<file path="config.mk">
export PLATFORM = ihp-sg13g2
export DESIGN_NAME = fft_bitrev_unscrambler_flat
export DESIGN_NICKNAME = d
export VERILOG_FILES = /design/src/rtl/fft_pkg.sv /design/src/rtl/fft_bitrev_unscrambler_if.sv /design/src/rtl/fft_sdp_ram.sv /design/src/rtl/fft_bitrev_unscrambler.sv /design/src/flat_wrapper.sv
export SDC_FILE = /design/constraint.sdc
export NUM_CORES = 1
export LEC_CHECK = 0
export BUFFER_PORTS_ARGS = -buffer_cell sg13g2_buf_1
export CAP_MARGIN = 0
export CORE_ASPECT_RATIO = 0.7
export CORE_MARGIN = 25
export CORE_UTILIZATION = 50
export DETAILED_ROUTE_END_ITERATION = 10
export PLACE_DENSITY_LB_ADDON = 0.2
export SYNTH_ARGS = -nofsm -noshare
export SYNTH_HDL_FRONTEND = slang
export SYNTH_SLANG_ARGS = --single-unit
</file>
<file path="constraint.sdc">
create_clock -name clk -period 4.3 [get_ports clk]
set_clock_uncertainty 0.1 [all_clocks]
set_input_delay 0.86 -clock clk [delete_from_list [all_inputs] [get_ports clk]]
set_output_delay 0.86 -clock clk [all_outputs]
set_load 0.02 [all_outputs]
</file>
<file path="src/rtl/fft_pkg.sv">
// Shared types and helpers for the streaming FFT output path.
// complex_t is the bin sample format carried between FFT stages.
package fft_pkg;

  typedef struct packed {
    logic signed [15:0] re;
    logic signed [15:0] im;
  } complex_t;

  localparam int unsigned FFT_SIZE_DFLT = 32'd16;

  typedef enum logic [0:0] {
    RD_IDLE = 1'b0,
    RD_READ = 1'b1
  } rd_state_e;

  // Counter/address width for a power-of-two frame length.
  function automatic int fft_addr_bits(input int unsigned n);
    return $clog2(n);
  endfunction

  // Reverse the low nbits of idx; bits above nbits come back as zero.
  function automatic logic [31:0] bit_reverse(input logic [31:0] idx, input int nbits);
    logic [31:0] src;
    logic [31:0] res;
    src = idx;
    res = 32'd0;
    for (int i = 0; i < 32; i++) begin
      if (i < nbits) begin
        res = {res[30:0], src[0]};
        src = src >> 1;
      end
    end
    return res;
  endfunction

endpackage

</file>
<file path="src/rtl/fft_bitrev_unscrambler_if.sv">
// Sample stream into and out of the bit-reverse unscrambler.
// master drives bins in, slave is the unscrambler itself.
interface fft_bitrev_unscrambler_if;
  import fft_pkg::*;

  complex_t din;
  logic     din_valid;
  complex_t dout;
  logic     dout_valid;
  logic     dout_first;
  logic     dout_last;
  logic     frame_drop;

  modport master (
    output din,
    output din_valid,
    input  dout,
    input  dout_valid,
    input  dout_first,
    input  dout_last,
    input  frame_drop
  );

  modport slave (
    input  din,
    input  din_valid,
    output dout,
    output dout_valid,
    output dout_first,
    output dout_last,
    output frame_drop
  );

endinterface

</file>
<file path="src/rtl/fft_sdp_ram.sv">
// Simple dual-port RAM: one write port, one read port with registered output.
// The read register clears on reset so the downstream bus idles at zero.
module fft_sdp_ram #(
  parameter int DEPTH = 32,
  parameter int WIDTH = 32
) (
  input  logic                     clk,
  input  logic                     rst,
  input  logic                     we,
  input  logic [$clog2(DEPTH)-1:0] waddr,
  input  logic [WIDTH-1:0]         wdata,
  input  logic                     re,
  input  logic [$clog2(DEPTH)-1:0] raddr,
  output logic [WIDTH-1:0]         rdata
);

  logic [WIDTH-1:0] mem_q [DEPTH];
  logic [WIDTH-1:0] rdata_d;
  logic [WIDTH-1:0] rdata_q;

  // Storage array carries no reset so it maps onto block RAM.
  always_ff @(posedge clk) begin
    if (we) begin
      mem_q[waddr] <= wdata;
    end
  end

  always_comb begin
    rdata_d = rdata_q;
    if (re) begin
      rdata_d = mem_q[raddr];
    end else begin
      rdata_d = rdata_q;
    end
  end

  always_ff @(posedge clk or posedge rst) begin
    if (rst) begin
      rdata_q <= '0;
    end else begin
      rdata_q <= rdata_d;
    end
  end

  assign rdata = rdata_q;

endmodule

</file>
<file path="src/rtl/fft_bitrev_unscrambler.sv">
// Ping-pong reorder buffer: bins arrive bit-reversed and leave in natural order
// as one gap-free burst per frame, two edges after the frame's last sample.
module fft_bitrev_unscrambler
  import fft_pkg::*;
#(
  parameter int unsigned FFT_SIZE = FFT_SIZE_DFLT
) (
  input  logic                    clk,
  input  logic                    rst,
  fft_bitrev_unscrambler_if.slave bus
);

  localparam int            AW      = fft_addr_bits(FFT_SIZE);
  localparam int            DW      = $bits(complex_t);
  localparam logic [AW-1:0] CNT_MAX = AW'(FFT_SIZE - 32'd1);

  logic [AW-1:0] wr_cnt_d,  wr_cnt_q;
  logic          wr_bank_d, wr_bank_q;
  logic [AW-1:0] wr_addr_s;
  logic          wr_done_s;

  rd_state_e     rd_state_d, rd_state_q;
  logic [AW-1:0] rd_cnt_d,   rd_cnt_q;
  logic          rd_bank_d,  rd_bank_q;
  logic          rd_last_s;
  logic          rd_start_s;

  logic          rd_pending_d,   rd_pending_q;
  logic          pend_bank_d,    pend_bank_q;
  logic          frame_drop_d,   frame_drop_q;

  logic          dout_valid_d, dout_valid_q;
  logic          dout_first_d, dout_first_q;
  logic          dout_last_d,  dout_last_q;

  logic [DW-1:0] ram_rdata_s;

  assign wr_done_s = bus.din_valid && (wr_cnt_q == CNT_MAX);
  assign wr_addr_s = AW'(bit_reverse(32'(wr_cnt_q), AW));

  always_comb begin
    wr_cnt_d  = wr_cnt_q;
    wr_bank_d = wr_bank_q;
    if (bus.din_valid) begin
      wr_cnt_d = wr_cnt_q + 1'b1;
      if (wr_done_s) begin
        wr_bank_d = ~wr_bank_q;
      end else begin
        wr_bank_d = wr_bank_q;
      end
    end else begin
      wr_cnt_d  = wr_cnt_q;
      wr_bank_d = wr_bank_q;
    end
  end

  // A waiting bank launches either from idle or in the final address cycle,
  // which is what keeps full-rate output bursts back-to-back.
  assign rd_last_s  = (rd_state_q == RD_READ) && (rd_cnt_q == CNT_MAX);
  assign rd_start_s = rd_pending_q && ((rd_state_q == RD_IDLE) || rd_last_s);

  always_comb begin
    rd_state_d = rd_state_q;
    rd_cnt_d   = rd_cnt_q;
    rd_bank_d  = rd_bank_q;
    case (rd_state_q)
      RD_IDLE: begin
        if (rd_start_s) begin
          rd_state_d = RD_READ;
          rd_cnt_d   = '0;
          rd_bank_d  = pend_bank_q;
        end else begin
          rd_state_d = RD_IDLE;
        end
      end
      RD_READ: begin
        if (rd_last_s) begin
          rd_cnt_d = '0;
          if (rd_start_s) begin
            rd_state_d = RD_READ;
            rd_bank_d  = pend_bank_q;
          end else begin
            rd_state_d = RD_IDLE;
          end
        end else begin
          rd_cnt_d = rd_cnt_q + 1'b1;
        end
      end
      default: begin
        rd_state_d = RD_IDLE;
        rd_cnt_d   = '0;
      end
    endcase
  end

  // rd_pending marks a full, unread bank; a second completion on top of it is an overrun.
  always_comb begin
    rd_pending_d = rd_pending_q;
    pend_bank_d  = pend_bank_q;
    frame_drop_d = frame_drop_q;
    if (wr_done_s) begin
      rd_pending_d = 1'b1;
      pend_bank_d  = wr_bank_q;
      if (rd_pending_q && !rd_start_s) begin
        frame_drop_d = 1'b1;
      end else begin
        frame_drop_d = frame_drop_q;
      end
    end else if (rd_start_s) begin
      rd_pending_d = 1'b0;
    end else begin
      rd_pending_d = rd_pending_q;
    end
  end

  always_comb begin
    dout_valid_d = 1'b0;
    dout_first_d = 1'b0;
    dout_last_d  = 1'b0;
    if (rd_state_q == RD_READ) begin
      dout_valid_d = 1'b1;
      dout_first_d = (rd_cnt_q == '0);
      dout_last_d  = rd_last_s;
    end else begin
      dout_valid_d = 1'b0;
    end
  end

  always_ff @(posedge clk or posedge rst) begin
    if (rst) begin
      wr_cnt_q     <= '0;
      wr_bank_q    <= 1'b0;
      rd_state_q   <= RD_IDLE;
      rd_cnt_q     <= '0;
      rd_bank_q    <= 1'b0;
      rd_pending_q <= 1'b0;
      pend_bank_q  <= 1'b0;
      frame_drop_q <= 1'b0;
      dout_valid_q <= 1'b0;
      dout_first_q <= 1'b0;
      dout_last_q  <= 1'b0;
    end else begin
      wr_cnt_q     <= wr_cnt_d;
      wr_bank_q    <= wr_bank_d;
      rd_state_q   <= rd_state_d;
      rd_cnt_q     <= rd_cnt_d;
      rd_bank_q    <= rd_bank_d;
      rd_pending_q <= rd_pending_d;
      pend_bank_q  <= pend_bank_d;
      frame_drop_q <= frame_drop_d;
      dout_valid_q <= dout_valid_d;
      dout_first_q <= dout_first_d;
      dout_last_q  <= dout_last_d;
    end
  end

  fft_sdp_ram #(
    .DEPTH (2 * int'(FFT_SIZE)),
    .WIDTH (DW)
  ) u_ram (
    .clk   (clk),
    .rst   (rst),
    .we    (bus.din_valid),
    .waddr ({wr_bank_q, wr_addr_s}),
    .wdata (bus.din),
    .re    (rd_state_q == RD_READ),
    .raddr ({rd_bank_q, rd_cnt_q}),
    .rdata (ram_rdata_s)
  );

  assign bus.dout       = ram_rdata_s;
  assign bus.dout_valid = dout_valid_q;
  assign bus.dout_first = dout_first_q;
  assign bus.dout_last  = dout_last_q;
  assign bus.frame_drop = frame_drop_q;

endmodule
</file>
<file path="src/flat_wrapper.sv">
// flat-port wrapper written by rule: the top's interface ports become plain ports
module fft_bitrev_unscrambler_flat import fft_pkg::*;
#(
  parameter int unsigned FFT_SIZE = FFT_SIZE_DFLT
)
  (clk, rst, bus_din, bus_din_valid, bus_dout, bus_dout_valid, bus_dout_first, bus_dout_last, bus_frame_drop);
  fft_bitrev_unscrambler_if bus_i ();
  input  logic clk;
  input  logic rst;
  input wire logic [$bits(bus_i.din)-1:0] bus_din;
  input wire logic [$bits(bus_i.din_valid)-1:0] bus_din_valid;
  output wire logic [$bits(bus_i.dout)-1:0] bus_dout;
  output wire logic [$bits(bus_i.dout_valid)-1:0] bus_dout_valid;
  output wire logic [$bits(bus_i.dout_first)-1:0] bus_dout_first;
  output wire logic [$bits(bus_i.dout_last)-1:0] bus_dout_last;
  output wire logic [$bits(bus_i.frame_drop)-1:0] bus_frame_drop;
  assign bus_i.din = bus_din;
  assign bus_i.din_valid = bus_din_valid;
  assign bus_dout = bus_i.dout;
  assign bus_dout_valid = bus_i.dout_valid;
  assign bus_dout_first = bus_i.dout_first;
  assign bus_dout_last = bus_i.dout_last;
  assign bus_frame_drop = bus_i.frame_drop;
  fft_bitrev_unscrambler #(.FFT_SIZE(FFT_SIZE)) u_core (.clk(clk), .rst(rst), .bus(bus_i));
endmodule
</file>
==> results.sh, run 1 <==
export IMPL_outcome="finished, violations left"
export IMPL_violations="fanout limit"
export IMPL_grt_usage_pct=9.51
export IMPL_vias_per_cell=5.98
export IMPL_holdBufCountCts=0
export IMPL_p_per_area_mw_per_mm2=385
export IMPL_place_congestion=0.463
export IMPL_synth_area_leaders="dfrbpq_1 57%, mux2_1 23%, mux4_1 8.0%, buf_8 2.5%, nor2_1 1.5%"
export IMPL_dpl_cell_area_mm2=0.0973
export IMPL_cts_buffer_depth=4
export IMPL_tapCellCount=0
export IMPL_cp_end_kind="register"
export IMPL_slew_headroom_pct=21.4
export IMPL_clock_sinks=1073
export IMPL_layout_nets=4748
export IMPL_synth_area_mm2=0.0916
export IMPL_vdd_drop_max_v=0.00481
export IMPL_drv_fanout=1
export IMPL_coreArea_mm2=0.181
export IMPL_dr_wl_metal4_um=2400
export IMPL_synth_largest_area_cell="dfrbpq_1"
export IMPL_overflow=0
export IMPL_multi_input_comb_area_mm2=0.0335
export IMPL_antenna_cells=0
export IMPL_hpwl_um=125000
export IMPL_insertion_delay_ns=0.43
export IMPL_critPathArrivalTime_ns=3.64
export IMPL_cap_violations=0
export IMPL_min_path_type="reg2reg"
export IMPL_synth_cells=3383
export IMPL_syn_avg_cell_area_um2=27.1
export IMPL_ant_nets=0
export IMPL_ys_types=30
export IMPL_ios=71
export IMPL_num_vias=28221
export IMPL_max_stage_delay_ns=1.53
export IMPL_fin_crit_sh_pct=80.1
export IMPL_die_area_mm2=0.229
export IMPL_row_count=94
export IMPL_wl_metal3_um=86600
export IMPL_critPathMaxFanout=8
export IMPL_die_w_um=561
export IMPL_root_buffer="buf_16"
export IMPL_fillers=8628
export IMPL_areaGrowthSynthToFinish_pct=15.8
export IMPL_max_freq_mhz=290
export IMPL_grt_max_degree=17
export IMPL_worst_setup_path_start_kind="primary input"
export IMPL_wl_metal2_um=81300
export IMPL_port_buffers=70
export IMPL_cts_resized=0
export IMPL_ys_seq_elements=1073
export IMPL_ys_flop_type="dfrbpq_1"
export IMPL_start_util_pct=50.5
export IMPL_yosysMostFrequentCell="mux2_1"
export IMPL_required_ns=4.50
export IMPL_setup_viol=0
export IMPL_p_leak_uw=5.49
export IMPL_first_global_vias=31374
export IMPL_cpMaxStageDelayCell="nor4_1"
export IMPL_antenna_found_initial=0
export IMPL_grt_pass1_wl_um=250000
export IMPL_hold_viol_final=0
export IMPL_whs_ns=0.189
export IMPL_seq_area_mm2=0.0526
export IMPL_fp_dieH_um=408
export IMPL_synth_warnings=1
export IMPL_cts_tree="built"
export IMPL_worst_slew_pin_slew_ns=1.97
export IMPL_cts_max_level=5
export IMPL_synth_top_area_share_pct=57.4
export IMPL_cts_made_buffers=184
export IMPL_fin_crit_ns=3.44
export IMPL_seq_area_frac_synth_pct=57.4
export IMPL_synth_common_cells="1185 x mux2_1, 1073 x dfrbpq_1, 192 x mux4_1"
export IMPL_first_pass_iters=5
export IMPL_final_cell_area_mm2=0.106
export IMPL_drt_initial_drc_count=986
export IMPL_drive_gt1_share_pct=5.02
export IMPL_drt_wl_total_um=170000
export IMPL_fin_util_pct=58.4
export IMPL_fin_setup_tns_ns=0
export IMPL_maxSlewViolCount=0
export IMPL_clk_pin_slew_ns=0.02
export IMPL_rsz0062_at_grt="no"
export IMPL_path_cells="buf_1, nor2b_2, nand2_1, nor4_1, buf_4, mux2_1"
export IMPL_cts_setup_buffers=0
export IMPL_post_drt_wl_per_cell_um=36.1
export IMPL_path_class="in2reg"
export IMPL_drc=0
-- cell usage in the layout (no fill, tap or decap), drive strengths merged --
cell type	Yosys	routed
nand2b	71	71
nand2	48	48
nor2b	2	2
o21ai	68	68
nand3b	3	3
or2	3	3
nand3	10	10
mux4	192	192
a21oi	32	32
or4	1	1
dfrbpq	1073	1073
nor2	189	189
nor3	33	33
inv	6	7
tiehi	1	1024
nor4	68	68
xor2	3	3
xnor2	5	5
buf	388	701
nand4	2	2
mux2	1185	1185
-- final timing paths --
check	start	endpoint	slack, ns	cells past startpoint
setup / recovery	bus_din_valid	u_core.u_ram.mem_q[1][31]$_DFFE_PP_	0.86	6
hold / removal	u_core.bus.frame_drop$_DFFE_PP0P_	u_core.bus.frame_drop$_DFFE_PP0P_	0.19	2
setup reg to reg	u_core.wr_cnt_q[3]$_DFFE_PP0P_	u_core.u_ram.mem_q[1][31]$_DFFE_PP_	1.33	4
hold reg to reg	u_core.bus.frame_drop$_DFFE_PP0P_	u_core.bus.frame_drop$_DFFE_PP0P_	0.19	2
max in group asynchronous	rst	u_core.u_ram.rdata[22]$_DFFE_PP0P_	2.35	5
min in group asynchronous	rst	u_core.u_ram.rdata[8]$_DFFE_PP0P_	0.84	2
-- per-stage QoR --
step	power [uW]	std cells	worst slack [ns]
3_3_place_gp	31100	4527	0.247
4_1_cts	40900	4720	0.693
5_1_grt	42300	4720	0.540
2_1_floorplan	29300	4406	2.28
6_report	40800	4720	0.857
3_5_place_dp	31300	4527	0.194
-- cell families after synthesis --
| group | share of synthesized area (%) |
|---|---|
| xor gates and xnor gates | 0.127 |
| and+or+nand+nor | 3.99 |
| AOI/OAI and AO/OA | 0.991 |
| DFF | 57.4 |
| buffers and inverters | 6.00 |
| other | 0.00793 |
| muxes | 31.5 |
-- area by class of cell --
cell class	count	area share (%)
Sequential cell	1073	49.6
Timing Repair Buffer	509	3.57
Clock buffer	192	8.21
Tie cell	1024	7.01
Inverter	6	0.0308
Multi-Input combinational cell	1915	31.6
Clock inverter	1	0.00513
-- routing by layer --
| metal | share of wire [%] | track usage [%] | up-vias |
|---|---|---|---|
| Metal4 | 1.4 | 0.172 | 2 |
| Metal1 | - | - | 14848 |
| Metal5 | 0.0041 | 0 | - |
| Metal3 | 51 | 17.8 | 260 |
| Metal2 | 48 | 20.2 | 13111 |
-- flip-flops by register name (all words and copies together) (netlist names) --
register / count
u_core.wr_bank_q: 1
u_core.u_ram.rdata: 32
u_core.rd_cnt_q: 4
u_core.rd_state_q: 1
u_core.u_ram.mem_q: 1024
u_core.bus.dout_valid: 1
u_core.rd_pending_q: 1
u_core.rd_bank_q: 1
u_core.wr_cnt_q: 4
u_core.bus.frame_drop: 1
u_core.pend_bank_q: 1
u_core.bus.dout_last: 1
u_core.bus.dout_first: 1
-- worst max-delay path, delay by kind of cell --
kind | cells | cell delay (ns)
simple gates | 3 | 1.90
buf+inv | 2 | 0.68
mux | 1 | 0.20
-- power by group --
group / switching, uW / internal, uW
logic: 3770 / 5910
clock network: 3160 / 6500
registers: 1600 / 19900
Note: power is estimated with default switching activity, not from simulation.
==> run 2, diff against run 1 <==
- clock period: 4.3 -> 3.45 ns (I/O delays scaled with it)
==> run 2 against run 1 <==
Net effect: the flow still finishes with violations (fanout limit); critical endpoint is now u_core.u_ram.mem_q[1][26]$_DFFE_PP_; register-to-register slack got worse by 0.30 ns; largest cell class unchanged; critical path depth did not move; sequential share of layout area fell by 0.17 points; routed wire length fell by 2.0%; hold slack improved by 0.0043 ns.
==> results.sh, run 2 (synthesized netlist as in run 1, its figures left out) <==
export IMPL_tapCellCount=0
export IMPL_p_per_area_mw_per_mm2=477
export IMPL_cts_resized=0
export IMPL_cts_tree="built"
export IMPL_hpwl_um=124000
export IMPL_wl_metal2_um=79400
export IMPL_p_leak_uw=5.47
export IMPL_largest_reg_flops=1024
export IMPL_die_area_mm2=0.229
export IMPL_fin_crit_sh_pct=79.6
export IMPL_dr_wl_metal4_um=1970
export IMPL_drt_wl_total_um=167000
export IMPL_drc=0
export IMPL_start_util_pct=50.5
export IMPL_combPwrFrac_pct=23.7
export IMPL_drv_fanout=1
export IMPL_overflow=0
export IMPL_cts_max_level=5
export IMPL_ios=71
export IMPL_path_class="in2reg"
export IMPL_drive_gt1_share_pct=5.65
export IMPL_port_buffers=70
export IMPL_critPathArrivalTime_ns=2.94
export IMPL_cap_violations=0
export IMPL_maxSlewViolCount=0
export IMPL_cts_made_buffers=184
export IMPL_grt_pass1_wl_um=246000
export IMPL_wl_metal3_um=85500
export IMPL_outcome="finished, violations left"
export IMPL_areaGrowthSynthToFinish_pct=16.2
export IMPL_rsz0062_at_grt="no"
export IMPL_vdd_drop_max_v=0.0165
export IMPL_fin_setup_tns_ns=0
export IMPL_die_w_um=561
export IMPL_switchingPower_uw=10500
export IMPL_grt_max_degree=17
export IMPL_violations="fanout limit"
export IMPL_row_count=94
export IMPL_fin_crit_ns=2.75
export IMPL_coreArea_mm2=0.181
export IMPL_num_vias=28096
export IMPL_regMostFlops="u_core.u_ram.mem_q"
export IMPL_ant_nets=0
export IMPL_worst_slew_pin_slew_ns=1.33
export IMPL_final_common_cell="mux2_1"
export IMPL_fp_dieH_um=408
export IMPL_switching_share_pct=20.7
export IMPL_place_congestion=0.464
export IMPL_drt_initial_drc_count=1055
export IMPL_intPower_uw=40300
export IMPL_cp_end_kind="register"
export IMPL_holdBufCountCts=0
export IMPL_slew_headroom_pct=46.9
export IMPL_cts_setup_buffers=0
export IMPL_dpl_cell_area_mm2=0.0977
export IMPL_post_drt_wl_per_cell_um=35.2
export IMPL_hold_viol_final=0
export IMPL_vias_per_cell=5.92
export IMPL_p_clk_share_pct=23.6
export IMPL_root_buffer="buf_16"
export IMPL_max_freq_mhz=364
export IMPL_antenna_found_initial=0
export IMPL_first_global_vias=31262
export IMPL_p_seq_share_pct=52.7
export IMPL_worst_setup_path_start_kind="primary input"
export IMPL_critPathMaxFanout=8
export IMPL_layout_common_cells="1185 x mux2_1, 1073 x dfrbpq_1, 1024 x tiehi, 465 x buf_1"
export IMPL_layout_nets=4773
export IMPL_clk_pin_slew_ns=0.03
export IMPL_first_pass_iters=5
export IMPL_required_ns=3.64
export IMPL_setup_viol=0
export IMPL_final_cell_area_mm2=0.106
export IMPL_grt_usage_pct=9.35
export IMPL_clock_sinks=1073
export IMPL_antenna_cells=0
export IMPL_insertion_delay_ns=0.42
export IMPL_cts_buffer_depth=4
export IMPL_min_path_type="reg2reg"
run 2: changes by cell type in the layout (fill, tap and decap cells not counted), sizes merged:
cell	before	now
buf	701	726
run 2: cell type report:
| type | count | area [um^2] |
|---|---|---|
| Clock buffer | 192 | 8710 |
| Clock inverter | 1 | 5.44 |
| Inverter | 6 | 32.7 |
| Multi-Input combinational cell | 1915 | 33500 |
| Tie cell | 1024 | 7430 |
| Fill cell | 8652 | 75100 |
| Timing Repair Buffer | 534 | 4150 |
| Sequential cell | 1073 | 52600 |
run 2: routing by layer:
| metal | track usage, % | vias up | part of all wire (%) |
|---|---|---|---|
| Metal5 | 0 | - | 0.025 |
| Metal4 | 0.0181 | 5 | 1.2 |
| Metal3 | 17.7 | 256 | 51 |
| Metal2 | 19.7 | 12934 | 48 |
| Metal1 | - | 14901 | - |
run 2: worst max-delay path, stage by stage:
cell and delay, ns:
buf_1 0.18, nor2b_2 0.17, nand2_1 0.20, nor4_1 1.06, buf_2 0.42, mux2_1 0.20
run 2: metrics by stage:
| stage | power [uW] | hold slack (ns) | cells | utilization (%) | setup slack (ns) |
|---|---|---|---|---|---|
| floorplan | 36500 | 0.0911 | 4406 | - | 1.60 |
| global placement | 38700 | 0.172 | 4552 | 53.8 | 0.126 |
| detailed placement | 38900 | 0.184 | 4552 | 53.8 | 0.126 |
| CTS | 50900 | 0.192 | 4745 | 58.6 | 0.643 |
| global route | 52700 | 0.214 | 4745 | 58.6 | 0.486 |
| finish | 50800 | 0.194 | 4745 | 58.6 | 0.705 |
run 2: power by group through the flow:
stage	registers [uW]	logic, uW	clock network, uW
6_report	26800	12000	12000
5_1_grt	27200	13000	12500
4_1_cts	26800	12100	12000
3_5_place_dp	26900	12000	0
3_3_place_gp	26900	11900	0
2_1_floorplan	26200	10300	0
run 2: worst paths after layout:
path	start	to	slack, ns	cells past startpoint
min in group asynchronous	rst	u_core.wr_cnt_q[1]$_DFFE_PP0P_	0.55	2
max in group asynchronous	rst	u_core.u_ram.rdata[13]$_DFFE_PP0P_	1.94	4
worst min-delay path	u_core.pend_bank_q$_DFFE_PP0P_	u_core.pend_bank_q$_DFFE_PP0P_	0.19	2
worst max register to register	u_core.wr_cnt_q[3]$_DFFE_PP0P_	u_core.u_ram.mem_q[1][26]$_DFFE_PP_	1.03	4
worst min register to register	u_core.pend_bank_q$_DFFE_PP0P_	u_core.pend_bank_q$_DFFE_PP0P_	0.19	2
worst max-delay path	bus_din_valid	u_core.u_ram.mem_q[1][26]$_DFFE_PP_	0.70	6
